## src/rtl/rx_phy_pkg.sv

```systemverilog
// Shared definitions for the 802.11a receive-side symbol control path:
// FSM state codes, RATE field codes and deinterleaver block-size selects.
package rx_phy_pkg;

   localparam int SIG_CODED_BITS = 48;

   localparam logic [2:0] ST_IDLE     = 3'd0;
   localparam logic [2:0] ST_SIGNAL   = 3'd1;
   localparam logic [2:0] ST_WAIT_SIG = 3'd2;
   localparam logic [2:0] ST_DATA     = 3'd3;
   localparam logic [2:0] ST_DONE     = 3'd4;
   localparam logic [2:0] ST_ERROR    = 3'd5;

   localparam logic [3:0] RATE_6M  = 4'b1101;
   localparam logic [3:0] RATE_9M  = 4'b1111;
   localparam logic [3:0] RATE_12M = 4'b0101;
   localparam logic [3:0] RATE_18M = 4'b0111;
   localparam logic [3:0] RATE_24M = 4'b1001;
   localparam logic [3:0] RATE_36M = 4'b1011;
   localparam logic [3:0] RATE_48M = 4'b0001;
   localparam logic [3:0] RATE_54M = 4'b0011;

   localparam logic [1:0] NCBPS_48  = 2'd0;
   localparam logic [1:0] NCBPS_96  = 2'd1;
   localparam logic [1:0] NCBPS_192 = 2'd2;
   localparam logic [1:0] NCBPS_288 = 2'd3;

   function automatic logic [8:0] ncbps_of(input logic [1:0] sel);
      case (sel)
         NCBPS_48:  ncbps_of = 9'd48;
         NCBPS_96:  ncbps_of = 9'd96;
         NCBPS_192: ncbps_of = 9'd192;
         default:   ncbps_of = 9'd288;
      endcase
   endfunction

endpackage

```

## src/rtl/rx_rate_lut.sv

```systemverilog
// Combinational decode of the 4-bit RATE field into data bits per symbol
// and deinterleaver block-size select; flags codes that are not legal rates.
module rx_rate_lut
   import rx_phy_pkg::*;
(
   input  logic [3:0] rate,
   output logic       valid,
   output logic [7:0] ndbps,
   output logic [1:0] ncbps_sel
);

   always_comb begin
      valid     = 1'b1;
      ndbps     = 8'd0;
      ncbps_sel = NCBPS_48;
      case (rate)
         RATE_6M:  begin ndbps = 8'd24;  ncbps_sel = NCBPS_48;  end
         RATE_9M:  begin ndbps = 8'd36;  ncbps_sel = NCBPS_48;  end
         RATE_12M: begin ndbps = 8'd48;  ncbps_sel = NCBPS_96;  end
         RATE_18M: begin ndbps = 8'd72;  ncbps_sel = NCBPS_96;  end
         RATE_24M: begin ndbps = 8'd96;  ncbps_sel = NCBPS_192; end
         RATE_36M: begin ndbps = 8'd144; ncbps_sel = NCBPS_192; end
         RATE_48M: begin ndbps = 8'd192; ncbps_sel = NCBPS_288; end
         RATE_54M: begin ndbps = 8'd216; ncbps_sel = NCBPS_288; end
         default:  valid = 1'b0;
      endcase
   end

endmodule

```

## src/rtl/rx_symbol_sequencer.sv

```systemverilog
// Frame controller: gates coded bits into the deinterleaver one OFDM symbol
// at a time, holds upstream during SIGNAL decode, and frames DATA symbols.
module rx_symbol_sequencer
   import rx_phy_pkg::*;
#(
   parameter int SIG_BITS    = SIG_CODED_BITS,
   parameter int SIG_TIMEOUT = 255,
   parameter int REM_W       = 16
) (
   input  logic        clock,
   input  logic        reset,
   input  logic        rx_data,
   input  logic        bit_valid,
   input  logic        in_bit,
   input  logic        sig_valid,
   input  logic [3:0]  sig_rate,
   input  logic [11:0] sig_length,
   input  logic        sig_parity_ok,
   output logic        rx_ready,
   output logic        deint_bit,
   output logic        deint_valid,
   output logic [1:0]  deint_ncbps_sel,
   output logic        sym_start,
   output logic        sym_end,
   output logic        data_phase,
   output logic [10:0] sym_count,
   output logic        rx_end,
   output logic        rx_error
);

   localparam int TW = $clog2(SIG_TIMEOUT + 1);

   logic [2:0]       state;
   logic [2:0]       next_state;
   logic [8:0]       bit_cnt;
   logic [8:0]       sym_len;
   logic [TW-1:0]    timer;
   logic [REM_W-1:0] remaining;
   logic [7:0]       ndbps;
   logic             accept;
   logic             sym_first;
   logic             sym_last;
   logic             last_data;
   logic             sig_good;
   logic             lut_valid;
   logic [7:0]       lut_ndbps;
   logic [1:0]       lut_sel;

   rx_rate_lut u_rate_lut (
      .rate      (sig_rate),
      .valid     (lut_valid),
      .ndbps     (lut_ndbps),
      .ncbps_sel (lut_sel)
   );

   // Carrier loss wins over a same-cycle bit, so rx_data gates acceptance.
   assign rx_ready   = (state == ST_SIGNAL) || (state == ST_DATA);
   assign data_phase = (state == ST_DATA);
   assign accept     = bit_valid && rx_ready && rx_data;
   assign sym_len    = (state == ST_DATA) ? ncbps_of(deint_ncbps_sel) : 9'(SIG_BITS);
   assign sym_first  = (bit_cnt == 9'd0);
   assign sym_last   = (bit_cnt == sym_len - 9'd1);
   assign last_data  = (remaining <= REM_W'(ndbps));
   assign sig_good   = sig_parity_ok && lut_valid && (sig_length != 12'd0);

   always_comb begin
      next_state = state;
      case (state)
         ST_IDLE:     if (rx_data) next_state = ST_SIGNAL;
         ST_SIGNAL: begin
            if (!rx_data)                next_state = ST_ERROR;
            else if (accept && sym_last) next_state = ST_WAIT_SIG;
         end
         ST_WAIT_SIG: begin
            if (!rx_data)                      next_state = ST_ERROR;
            else if (sig_valid)                next_state = sig_good ? ST_DATA : ST_ERROR;
            else if (timer == TW'(SIG_TIMEOUT)) next_state = ST_ERROR;
         end
         ST_DATA: begin
            if (!rx_data)                             next_state = ST_ERROR;
            else if (accept && sym_last && last_data) next_state = ST_DONE;
         end
         ST_DONE, ST_ERROR: if (!rx_data) next_state = ST_IDLE;
         default:     next_state = ST_IDLE;
      endcase
   end

   // rx_end fires the cycle after the final deint_valid, i.e. once the
   // registered last-bit strobe is seen while already sitting in DONE.
   always_ff @(posedge clock or negedge reset) begin
      if (!reset) begin
         state           <= ST_IDLE;
         deint_bit       <= 1'b0;
         deint_valid     <= 1'b0;
         sym_start       <= 1'b0;
         sym_end         <= 1'b0;
         rx_end          <= 1'b0;
         rx_error        <= 1'b0;
         deint_ncbps_sel <= NCBPS_48;
         sym_count       <= 11'd0;
         bit_cnt         <= 9'd0;
         timer           <= '0;
         remaining       <= '0;
         ndbps           <= 8'd0;
      end else begin
         state       <= next_state;
         deint_valid <= accept;
         sym_start   <= accept && sym_first;
         sym_end     <= accept && sym_last;
         rx_error    <= (next_state == ST_ERROR) && (state != ST_ERROR);
         rx_end      <= (state == ST_DONE) && deint_valid && sym_end;
         if (accept) deint_bit <= in_bit;

         case (state)
            ST_IDLE: begin
               if (rx_data) begin
                  bit_cnt         <= 9'd0;
                  sym_count       <= 11'd0;
                  deint_ncbps_sel <= NCBPS_48;
               end
            end
            ST_SIGNAL: begin
               timer <= '0;
               if (accept) bit_cnt <= sym_last ? 9'd0 : bit_cnt + 9'd1;
            end
            ST_WAIT_SIG: begin
               timer <= timer + TW'(1);
               if (sig_valid && sig_good) begin
                  ndbps           <= lut_ndbps;
                  deint_ncbps_sel <= lut_sel;
                  remaining       <= REM_W'(22) + REM_W'({sig_length, 3'b000});
                  bit_cnt         <= 9'd0;
               end
            end
            ST_DATA: begin
               if (accept) begin
                  if (sym_last) begin
                     bit_cnt   <= 9'd0;
                     sym_count <= sym_count + 11'd1;
                     if (!last_data) remaining <= remaining - REM_W'(ndbps);
                  end else begin
                     bit_cnt <= bit_cnt + 9'd1;
                  end
               end
            end
            default: ;
         endcase
      end
   end

endmodule

```

## config.mk

```make
export PLATFORM = asap7
export DESIGN_NAME = rx_symbol_sequencer
export DESIGN_NICKNAME = d
export VERILOG_FILES = /design/src/rtl/rx_phy_pkg.sv /design/src/rtl/rx_rate_lut.sv /design/src/rtl/rx_symbol_sequencer.sv
export SDC_FILE = /design/constraint.sdc
export NUM_CORES = 1
export LEC_CHECK = 0
export BUFFER_PORTS_ARGS = -buffer_cell BUFx2_ASAP7_75t_R
export CAP_MARGIN = 20
export CORE_ASPECT_RATIO = 0.75
export CORE_UTILIZATION = 27
export CORNER = BC
export DETAILED_ROUTE_END_ITERATION = 8
export SYNTH_ARGS = -nofsm -noshare
export SYNTH_HDL_FRONTEND = slang
export SYNTH_SLANG_ARGS = --single-unit
```

## constraint.sdc

```tcl
# times in ps, capacitances in fF
create_clock -name clock -period 380 [get_ports clock]
set_input_delay 76 -clock clock [delete_from_list [all_inputs] [get_ports clock]]
set_output_delay 76 -clock clock [all_outputs]
set_load 0.5 [all_outputs]
```

==> flow_summary.yaml, run 1 <==
power_and_ir_drop:
  power_density_nw_per_um2: 8570
  power_mw: 0.586
  ir_worst_vdd_mv: 2.42
  p_leak_nw: 36.6
worst_hold_path:
  min_from: "remaining[1]"
  min_path_type: "reg2reg"
clock_tree:
  cts_tree: "built"
  htree_levels: 3
  clk_pin_slew_ps: 15
  cts_root_buf: "BUFx4"
  clk_latency_ps: 47
  postCtsSetupRepairBufs: 0
  holdBufCountCts: 0
  cts_buffer_depth: 2
  post_cts_resized: 0
  cts_sinks: 60
  cts_made_buffers: 9
cells_and_area:
  drive_above_1_share_pct: 30.4
  nets: 567
  final_cell_mix: "INVx1 (60), DFFASRHQNx1 (60), TIEHIx1 (60), BUFx2 (45), AO21x1 (43)"
  fillCellCount: 1034
  final_util_pct: 31.5
  instances_no_fill: 640
  area_delta_synth_final_pct: 14.7
  insertedDiodeCount: 0
yosys:
  yosys_warnings: 1
  syn_avg_cell_area_um2: 0.135
  async_flop_share_pct: 100
  yosysSeqAreaShare_pct: 38.1
  synth_ff_type: "DFFASRHQNx1"
  netlist_instances: 443
  ys_ff_latch: 60
  synth_area_um2: 59.6
  synth_cell_types: 43
route:
  vias: 4477
  wirelength_mm: 1.22
  wire_per_inst_um: 1.90
  remaining_drc_errors: 0
  wl_m4_um: 89
  vias_per_cell: 7.00
  wl_m2_um: 490
  drt_iter0_markers: 140
  dr_wl_m3_um: 595
  drtAntennaViolNets: 0
  dr.pass1.iters: 4
grt:
  grt_util_all_layers_pct: 5.35
  grt_pass1_vias: 4102
  grt.busiest_layer: "M2"
  grt_use_m4_pct: 1.89
  grt_pass1_wl_mm: 1.97
  use_m3_pct: 10.1
  grt_start_max_net_pins: 61
  overflow: 0
  use_m2_pct: 12.5
timing:
  min_period_ps: 304
  fmax_mhz: 3290
  rsz0062_at_grt: "no"
  period_share_pct: 80.1
  clock_skew_ps: 2.90
  fin_setup_tns_ps: 0
  hold_violations: 0
  slew_headroom_pct: 29.5
  setup_viol: 0
  tightestPinTransition_ps: 226
  slew_viol_final: 0
setup_path:
  startpoint: "state[2]"
  r2r_start: "state[2]"
  critPathArrivalTime_ps: 337
  end_kind: "flop"
  path_class: "reg2reg"
  cp-start-kind: "flop"
  cp.required_ps: 413
  cp_max_fo: 17
place:
  place_hpwl_um: 924
  dp.cells: 626
  portBuffers: 43
  routabilityCongestion: 0.596
job:
  drv_cap: 0
die:
  die_area_um2: 285
  ios: 44
  initial_core_util_pct: 27.5
  coreArea_um2: 217
  rows: 47
  dieWidth_um: 19.2
  die_y_um: 14.9
outcome:
  status: "complete, no violations"
-- registers in the layout (all words and copies together), names as in the netlist --
register         cells
state                3
rx_end               1
sym_end              1
deint_bit            1
ndbps                6
remaining           15
bit_cnt              9
rx_error             1
deint_ncbps_sel      2
deint_valid          1
sym_start            1
timer                8
sym_count           11
-- final timing paths --
path                       depth (start not counted)  slack (ps)            to
setup / recovery                                   7          76  remaining[9]
setup reg to reg                                   7          76  remaining[9]
min in group asynchronous                          1          67      timer[3]
hold / removal                                     1          37  remaining[1]
max in group asynchronous                          1         266    bit_cnt[2]
hold reg to reg                                    1          37  remaining[1]
-- kinds of logic after synthesis --
group / count (synthesis) / share of synthesized area [%]
AND/OR/NAND/NOR: 148 / 23.3
AO/OA/AOI/OAI: 130 / 24.5
buffers and inverters: 77 / 6.70
flip-flops: 60 / 38.1
XOR/XNOR: 25 / 6.72
adder cells (fa/ha/maj): 2 / 0.562
other: 1 / 0.0733
-- cells in the mapped netlist (4+ instances only) --
| cell | n | area (um^2) |
|---|---|---|
| OR5x1 | 5 | 0.583 |
| OAI21x1 | 16 | 1.87 |
| XOR2x2 | 7 | 1.12 |
| DFFASRHQNx1 | 60 | 22.7 |
| NAND2x1 | 26 | 2.27 |
| INVx1 | 60 | 2.62 |
| OR4x1 | 11 | 1.12 |
| AND2x2 | 20 | 1.75 |
| AOI211x1 | 4 | 0.700 |
| AND3x1 | 23 | 2.01 |
| AOI21x1 | 9 | 1.05 |
| NOR2x1 | 11 | 0.962 |
| XNOR2x2 | 18 | 2.89 |
| AO21x1 | 43 | 3.76 |
| OA211x2 | 12 | 1.40 |
| OR3x1 | 18 | 1.57 |
| AO32x1 | 6 | 0.700 |
| AND4x1 | 13 | 1.33 |
| OA21x2 | 23 | 2.35 |
| OR2x2 | 7 | 0.612 |
| BUFx2 | 12 | 0.875 |
| OR4x2 | 4 | 0.467 |
-- stage by stage --
stage / area, um^2 / hold WS [ps] / worst slack, ps
floorplan: 62.2 / 35.3 / 102
global placement: 67.0 / 37.9 / 62.3
detailed placement: 67.0 / 37.6 / 59.3
CTS: 68.4 / 38.1 / 76.8
global route: 68.4 / 38.8 / 66.3
finish: 68.4 / 37.3 / 75.8
-- where the power goes --
part,total (mW),switching [mW],internal [mW]
logic,0.203,0.105,0.0981
registers,0.222,0.0361,0.186
clock network,0.161,0.0834,0.0773
total,0.586,0.225,0.362
-- worst max-delay path, cell delays in order (launching register included) --
cell,delay (ps)
DFFASRHQNx1,66
INVx2,18
OR3x1,43
OR5x1,38
OA21x2,22
OR3x1,57
OA21x2,33
NOR2x1,7
-- final cells by class --
cell class	instances	area, um^2	area share (%)
repair buffers	46	3.40	4.96
multi-input cells	305	32.8	48.0
clock inverters	2	0.146	0.213
inverters	61	2.68	3.92
flip-flops and latches	60	22.7	33.2
clock buffers	12	1.24	1.81
tie cells	60	2.62	3.84
well taps	94	2.74	4.01
-- metal layers --
metal	part of all wire, %	up-vias
M4	7.3	56
M1	-	1697
M7	0	-
M5	3.5	0
M2	40	2497
M6	0	0
M3	49	227
(Power assumes the default switching activity.)
==> inputs of run 2 (changes only) <==
clock period = 262 ps   (was 380 ps; I/O delays follow)
==> flow_summary.yaml, run 2 (synthesis gave the netlist of run 1 again) <==
timing:
  period_share_pct: 98.5
  slew_headroom_pct: 73.7
  rsz0062_at_grt: "yes"
  slew_viol_final: 0
  tightestPinTransition_ps: 84.1
  setup_viol: 0
  fin_ws_ps: 3.86
  min_period_ps: 258
  clock_skew_ps: 2.90
  fmax_mhz: 3870
  holdWs_ps: 16.7
  hold_violations: 0
place:
  place_hpwl_um: 981
  post-place-ws_ps: 3.97
  portBuffers: 43
  routabilityCongestion: 0.554
die:
  coreArea_um2: 217
  dieWidth_um: 19.2
  rows: 47
  initial_core_util_pct: 27.5
  die_y_um: 14.9
  die_area_um2: 285
  ios: 44
route:
  wl_m4_um: 98
  dr.pass1.iters: 4
  wl_m2_um: 507
  remaining_drc_errors: 0
  drtAntennaViolNets: 0
  drt_iter0_markers: 187
  wire_per_inst_um: 1.88
  wirelength_mm: 1.27
  vias_per_cell: 6.90
  vias: 4673
  dr_wl_m3_um: 620
grt:
  grt_pass1_wl_mm: 2.05
  grt_pass1_vias: 4239
  grt_util_all_layers_pct: 5.54
  overflow: 0
  grt_start_max_net_pins: 38
cells_and_area:
  area_delta_synth_final_pct: 20.8
  final_cell_mix: "INVx1 (60), DFFASRHQNx1 (60), TIEHIx1 (60), BUFx2 (45), AO21x1 (43)"
  nets: 603
  top_regs: "remaining: 15 flops, sym_count: 11 flops, bit_cnt: 9 flops"
  largest_reg_flops: 15
  insertedDiodeCount: 0
  multi_input_area_um2: 32.8
  top_register: "remaining"
  drive_above_1_share_pct: 34.8
  fillCellCount: 1000
  seq_area_um2: 22.7
outcome:
  status: "complete, no violations"
setup_path:
  cp-start-kind: "flop"
  critPathArrivalTime_ps: 291
  end_kind: "flop"
  path_class: "reg2reg"
  cp_max_fo: 16
  cp.required_ps: 294
clock_tree:
  clk_latency_ps: 46
  clk_pin_slew_ps: 15
  post_cts_resized: 0
  cts_tree: "built"
  cts_buffer_depth: 2
  htree_levels: 3
  cts_root_buf: "BUFx4"
  cts_made_buffers: 9
  cts_sinks: 60
power_and_ir_drop:
  p_leak_nw: 41.3
  power_density_nw_per_um2: 12800
  ir_worst_vdd_mv: 3.55
worst_hold_path:
  min_path_type: "in2async"
job:
  drv_cap: 0
## run 2: cell count changes in the layout (fill, tap and decap cells not counted)
cell / previous run / this run
BUFx8: 1 / 3
BUFx6f: 0 / 3
BUFx3: 3 / 36
INVx3: 2 / 1
## run 2: metrics by stage
stage / TNS (ps) / total power [mW] / instance area [um^2] / utilization, % / cells
finish: 0 / 0.921 / 72.0 / 33.2 / 677
global placement: 0 / 0.645 / 69.8 / 32.1 / 656
global route: -0.319 / 0.955 / 72.0 / 33.2 / 677
detailed placement: 0 / 0.650 / 69.8 / 32.1 / 656
CTS: 0 / 0.917 / 71.5 / 32.9 / 671
floorplan: -2.05 / 0.581 / 62.3 / - / 502
## run 2: path summary, 6_finish.rpt
| kind | startpoint | to | slack [ps] | cells past startpoint |
|---|---|---|---|---|
| worst max-delay path | remaining[2] | remaining[10] | 4 | 10 |
| worst min-delay path | reset | sym_count[4] | 17 | 1 |
| worst max register to register | remaining[2] | remaining[10] | 4 | 10 |
| worst min register to register | remaining[11] | remaining[11] | 39 | 1 |
| max in group asynchronous | reset | remaining[9] | 184 | 2 |
| min in group clock | in_bit | deint_bit | 18 | 2 |
## run 2: layout make-up
type                       count  area share, %
tap                           94           3.81
sequential                    60           31.6
tie                           60           3.64
inverter                      61           3.72
clock buffer                  14           2.21
timing repair buffer          82           9.33
clock inverter                 1          0.101
multi-input combinational    305           45.6
## run 2: timing repair
action                                  CTS  global route
setup buffers                             0             6
hold buffers                              0             0
endpoints found under the setup margin    0             4
endpoints found under the hold margin     0             0
## run 2: routing by layer
metal | track usage, % | part of all wire [%] | up-vias
M1 | - | - | 1770
M4 | 1.89 | 7.7 | 51
M5 | 1.83 | 3.5 | 0
M6 | 0 | 0 | 0
M7 | 0 | 0 | -
M2 | 13.1 | 40 | 2580
M3 | 10.3 | 49 | 272
## run 2: worst max-delay path: stages, from the launching register on
cell and delay [ps]:
DFFASRHQNx1 51, AND2x2 22, FAx1 15, INVx1 13, MAJx2 25, AO211x2 18
AO32x1 25, OR3x1 23, BUFx6f 19, OAI21x1 11, AND3x1 19
## run 2: power by group
| part | switching, mW | internal [mW] |
|---|---|---|
| Clock | 0.124 | 0.144 |
| Combinational | 0.185 | 0.170 |
| Sequential | 0.0280 | 0.270 |
| Total | 0.337 | 0.584 |
==> inputs of run 3 (changes only) <==
CORE_MARGIN = 1   (was unset)
CTS_BUF_LIST = BUFx16f_ASAP7_75t_R   (was unset)
==> flow_summary.yaml, run 3 (synthesis gave the netlist of run 1 again) <==
place:
  routabilityCongestion: 0.554
  portBuffers: 43
  dp.cells: 656
  post-place-ws_ps: 3.97
  placed_cell_area_um2: 69.8
  place_hpwl_um: 981
setup_path:
  path_buf_inv: 2
  worst-r2r-setup-slack_ps: 4
  cp.required_ps: 284
  cp_max_fo: 16
  crit_path_top_delay_cell: "DFFASRHQNx1"
  max_stage_delay_ps: 49
  r2r_cells: 10
  cp-start-kind: "flop"
  end_kind: "flop"
  timing.rr.end: "remaining[10]"
  cp_cell_sequence: "AND2x2 -> FAx1 -> INVx1 -> MAJx2 -> AO211x2 -> AO32x1 -> OR3x1 -> BUFx6f -> OAI21x1 -> AND3x1"
  critPathArrivalTime_ps: 280
  path_class: "reg2reg"
  r2r_start: "remaining[2]"
  cp_top_family: "simple AND/OR/NAND/NOR gates"
cells_and_area:
  drive_above_1_share_pct: 34.5
  instances_no_fill: 677
  multi_input_area_um2: 32.8
  largest_reg_flops: 15
  mostFrequentLayoutCell: "INVx1"
  final_util_pct: 33.9
  final_area_um2: 73.6
  final_cell_mix: "INVx1 (62), DFFASRHQNx1 (60), TIEHIx1 (60), AO21x1 (43), BUFx2 (43)"
  area_delta_synth_final_pct: 23.4
  seq_area_um2: 22.7
  insertedDiodeCount: 0
  top_register: "remaining"
  top_regs: "remaining: 15 flops, sym_count: 11 flops, bit_cnt: 9 flops"
  nets: 603
  fillCellCount: 1000
route:
  drtAntennaViolNets: 0
  wl_m4_um: 108
  vias: 4661
  dr_wl_m3_um: 615
  remaining_drc_errors: 0
  drt_iter0_markers: 214
  wire_per_inst_um: 1.88
  wirelength_mm: 1.27
  vias_per_cell: 6.88
  wl_m2_um: 502
  dr.pass1.iters: 5
timing:
  fmax_mhz: 3870
  tightestPinTransition_ps: 86.3
  slew_headroom_pct: 73.0
  period_share_pct: 98.6
  setup_viol: 0
  fin_ws_ps: 3.55
  slew_viol_final: 0
  holdWs_ps: 27.6
  min_period_ps: 258
  hold_violations: 0
  rsz0062_at_grt: "yes"
  clock_skew_ps: 2.88
grt:
  grt_pass1_vias: 4244
  grt_pass1_wl_mm: 2.05
  grt_start_max_net_pins: 38
  overflow: 0
  grt_util_all_layers_pct: 5.57
power_and_ir_drop:
  power_density_nw_per_um2: 15300
  ir_worst_vdd_mv: 4.94
  p_leak_nw: 43.2
clock_tree:
  cts_tree: "built"
  htree_levels: 3
  holdBufCountCts: 0
  cts_sinks: 60
  cts_made_buffers: 9
  clk_pin_slew_ps: 7
  cts_buffer_depth: 2
  cts_root_buf: "BUFx16f"
  clk_latency_ps: 38
die:
  coreArea_um2: 217
  dieWidth_um: 19.2
  initial_core_util_pct: 27.5
  die_area_um2: 285
  ios: 44
  rows: 47
  die_y_um: 14.9
job:
  drv_cap: 0
worst_hold_path:
  min_path_type: "in2async"
outcome:
  status: "complete, no violations"
[run 3: cell count changes in the layout (fill, tap and decap cells not counted), sizes merged]
cell	before	now
BUF	96	91
INV	62	67
[run 3: layout make-up]
| class | instances | share of cell area (%) |
|---|---|---|
| clock buffer | 9 | 3.92 |
| clock inverter | 6 | 0.456 |
| inverter | 61 | 3.65 |
| multi-input combinational | 305 | 44.6 |
| sequential | 60 | 30.9 |
| tap | 94 | 3.72 |
| tie | 60 | 3.57 |
| timing repair buffer | 82 | 9.13 |
[run 3: where the power goes]
group | internal, mW | total (mW) | switching [mW]
Combinational | 0.167 | 0.348 | 0.181
Clock | 0.317 | 0.479 | 0.162
Sequential | 0.272 | 0.302 | 0.0302
[run 3: timing repair]
item,in CTS,in global routing
gates resized for setup,0,0
setup endpoints to repair,0,3
setup buffers,0,6
[run 3: layer usage]
metal | up-vias | share of wire [%] | GRT usage, %
M1 | 1770 | - | -
M6 | 0 | 0 | 0
M7 | - | 0 | 0
M2 | 2567 | 39 | 13.0
M5 | 0 | 3.5 | 1.75
M3 | 276 | 48 | 10.5
M4 | 48 | 8.5 | 2.03
[run 3: stage by stage]
stage	TNS [ps]	power (mW)
floorplan	-2.05	0.581
global placement	0	0.645
detailed placement	0	0.650
CTS	0	1.13
global route	0	1.17
finish	0	1.13
[run 3: worst max path at each step]
stage	startpoint	to	slack [ps]	depth (start not counted)
final	remaining[2]	remaining[10]	4	10
after detailed placement	sig_length[0]	ndbps[3]	4	8
after global placement	sig_length[0]	ndbps[2]	7	8
after global routing	deint_ncbps_sel[1]	sym_count[10]	-0.0008	7
after floorplan	ndbps[2]	remaining[7]	-2	12
after CTS	bit_cnt[4]	sym_count[10]	5	7
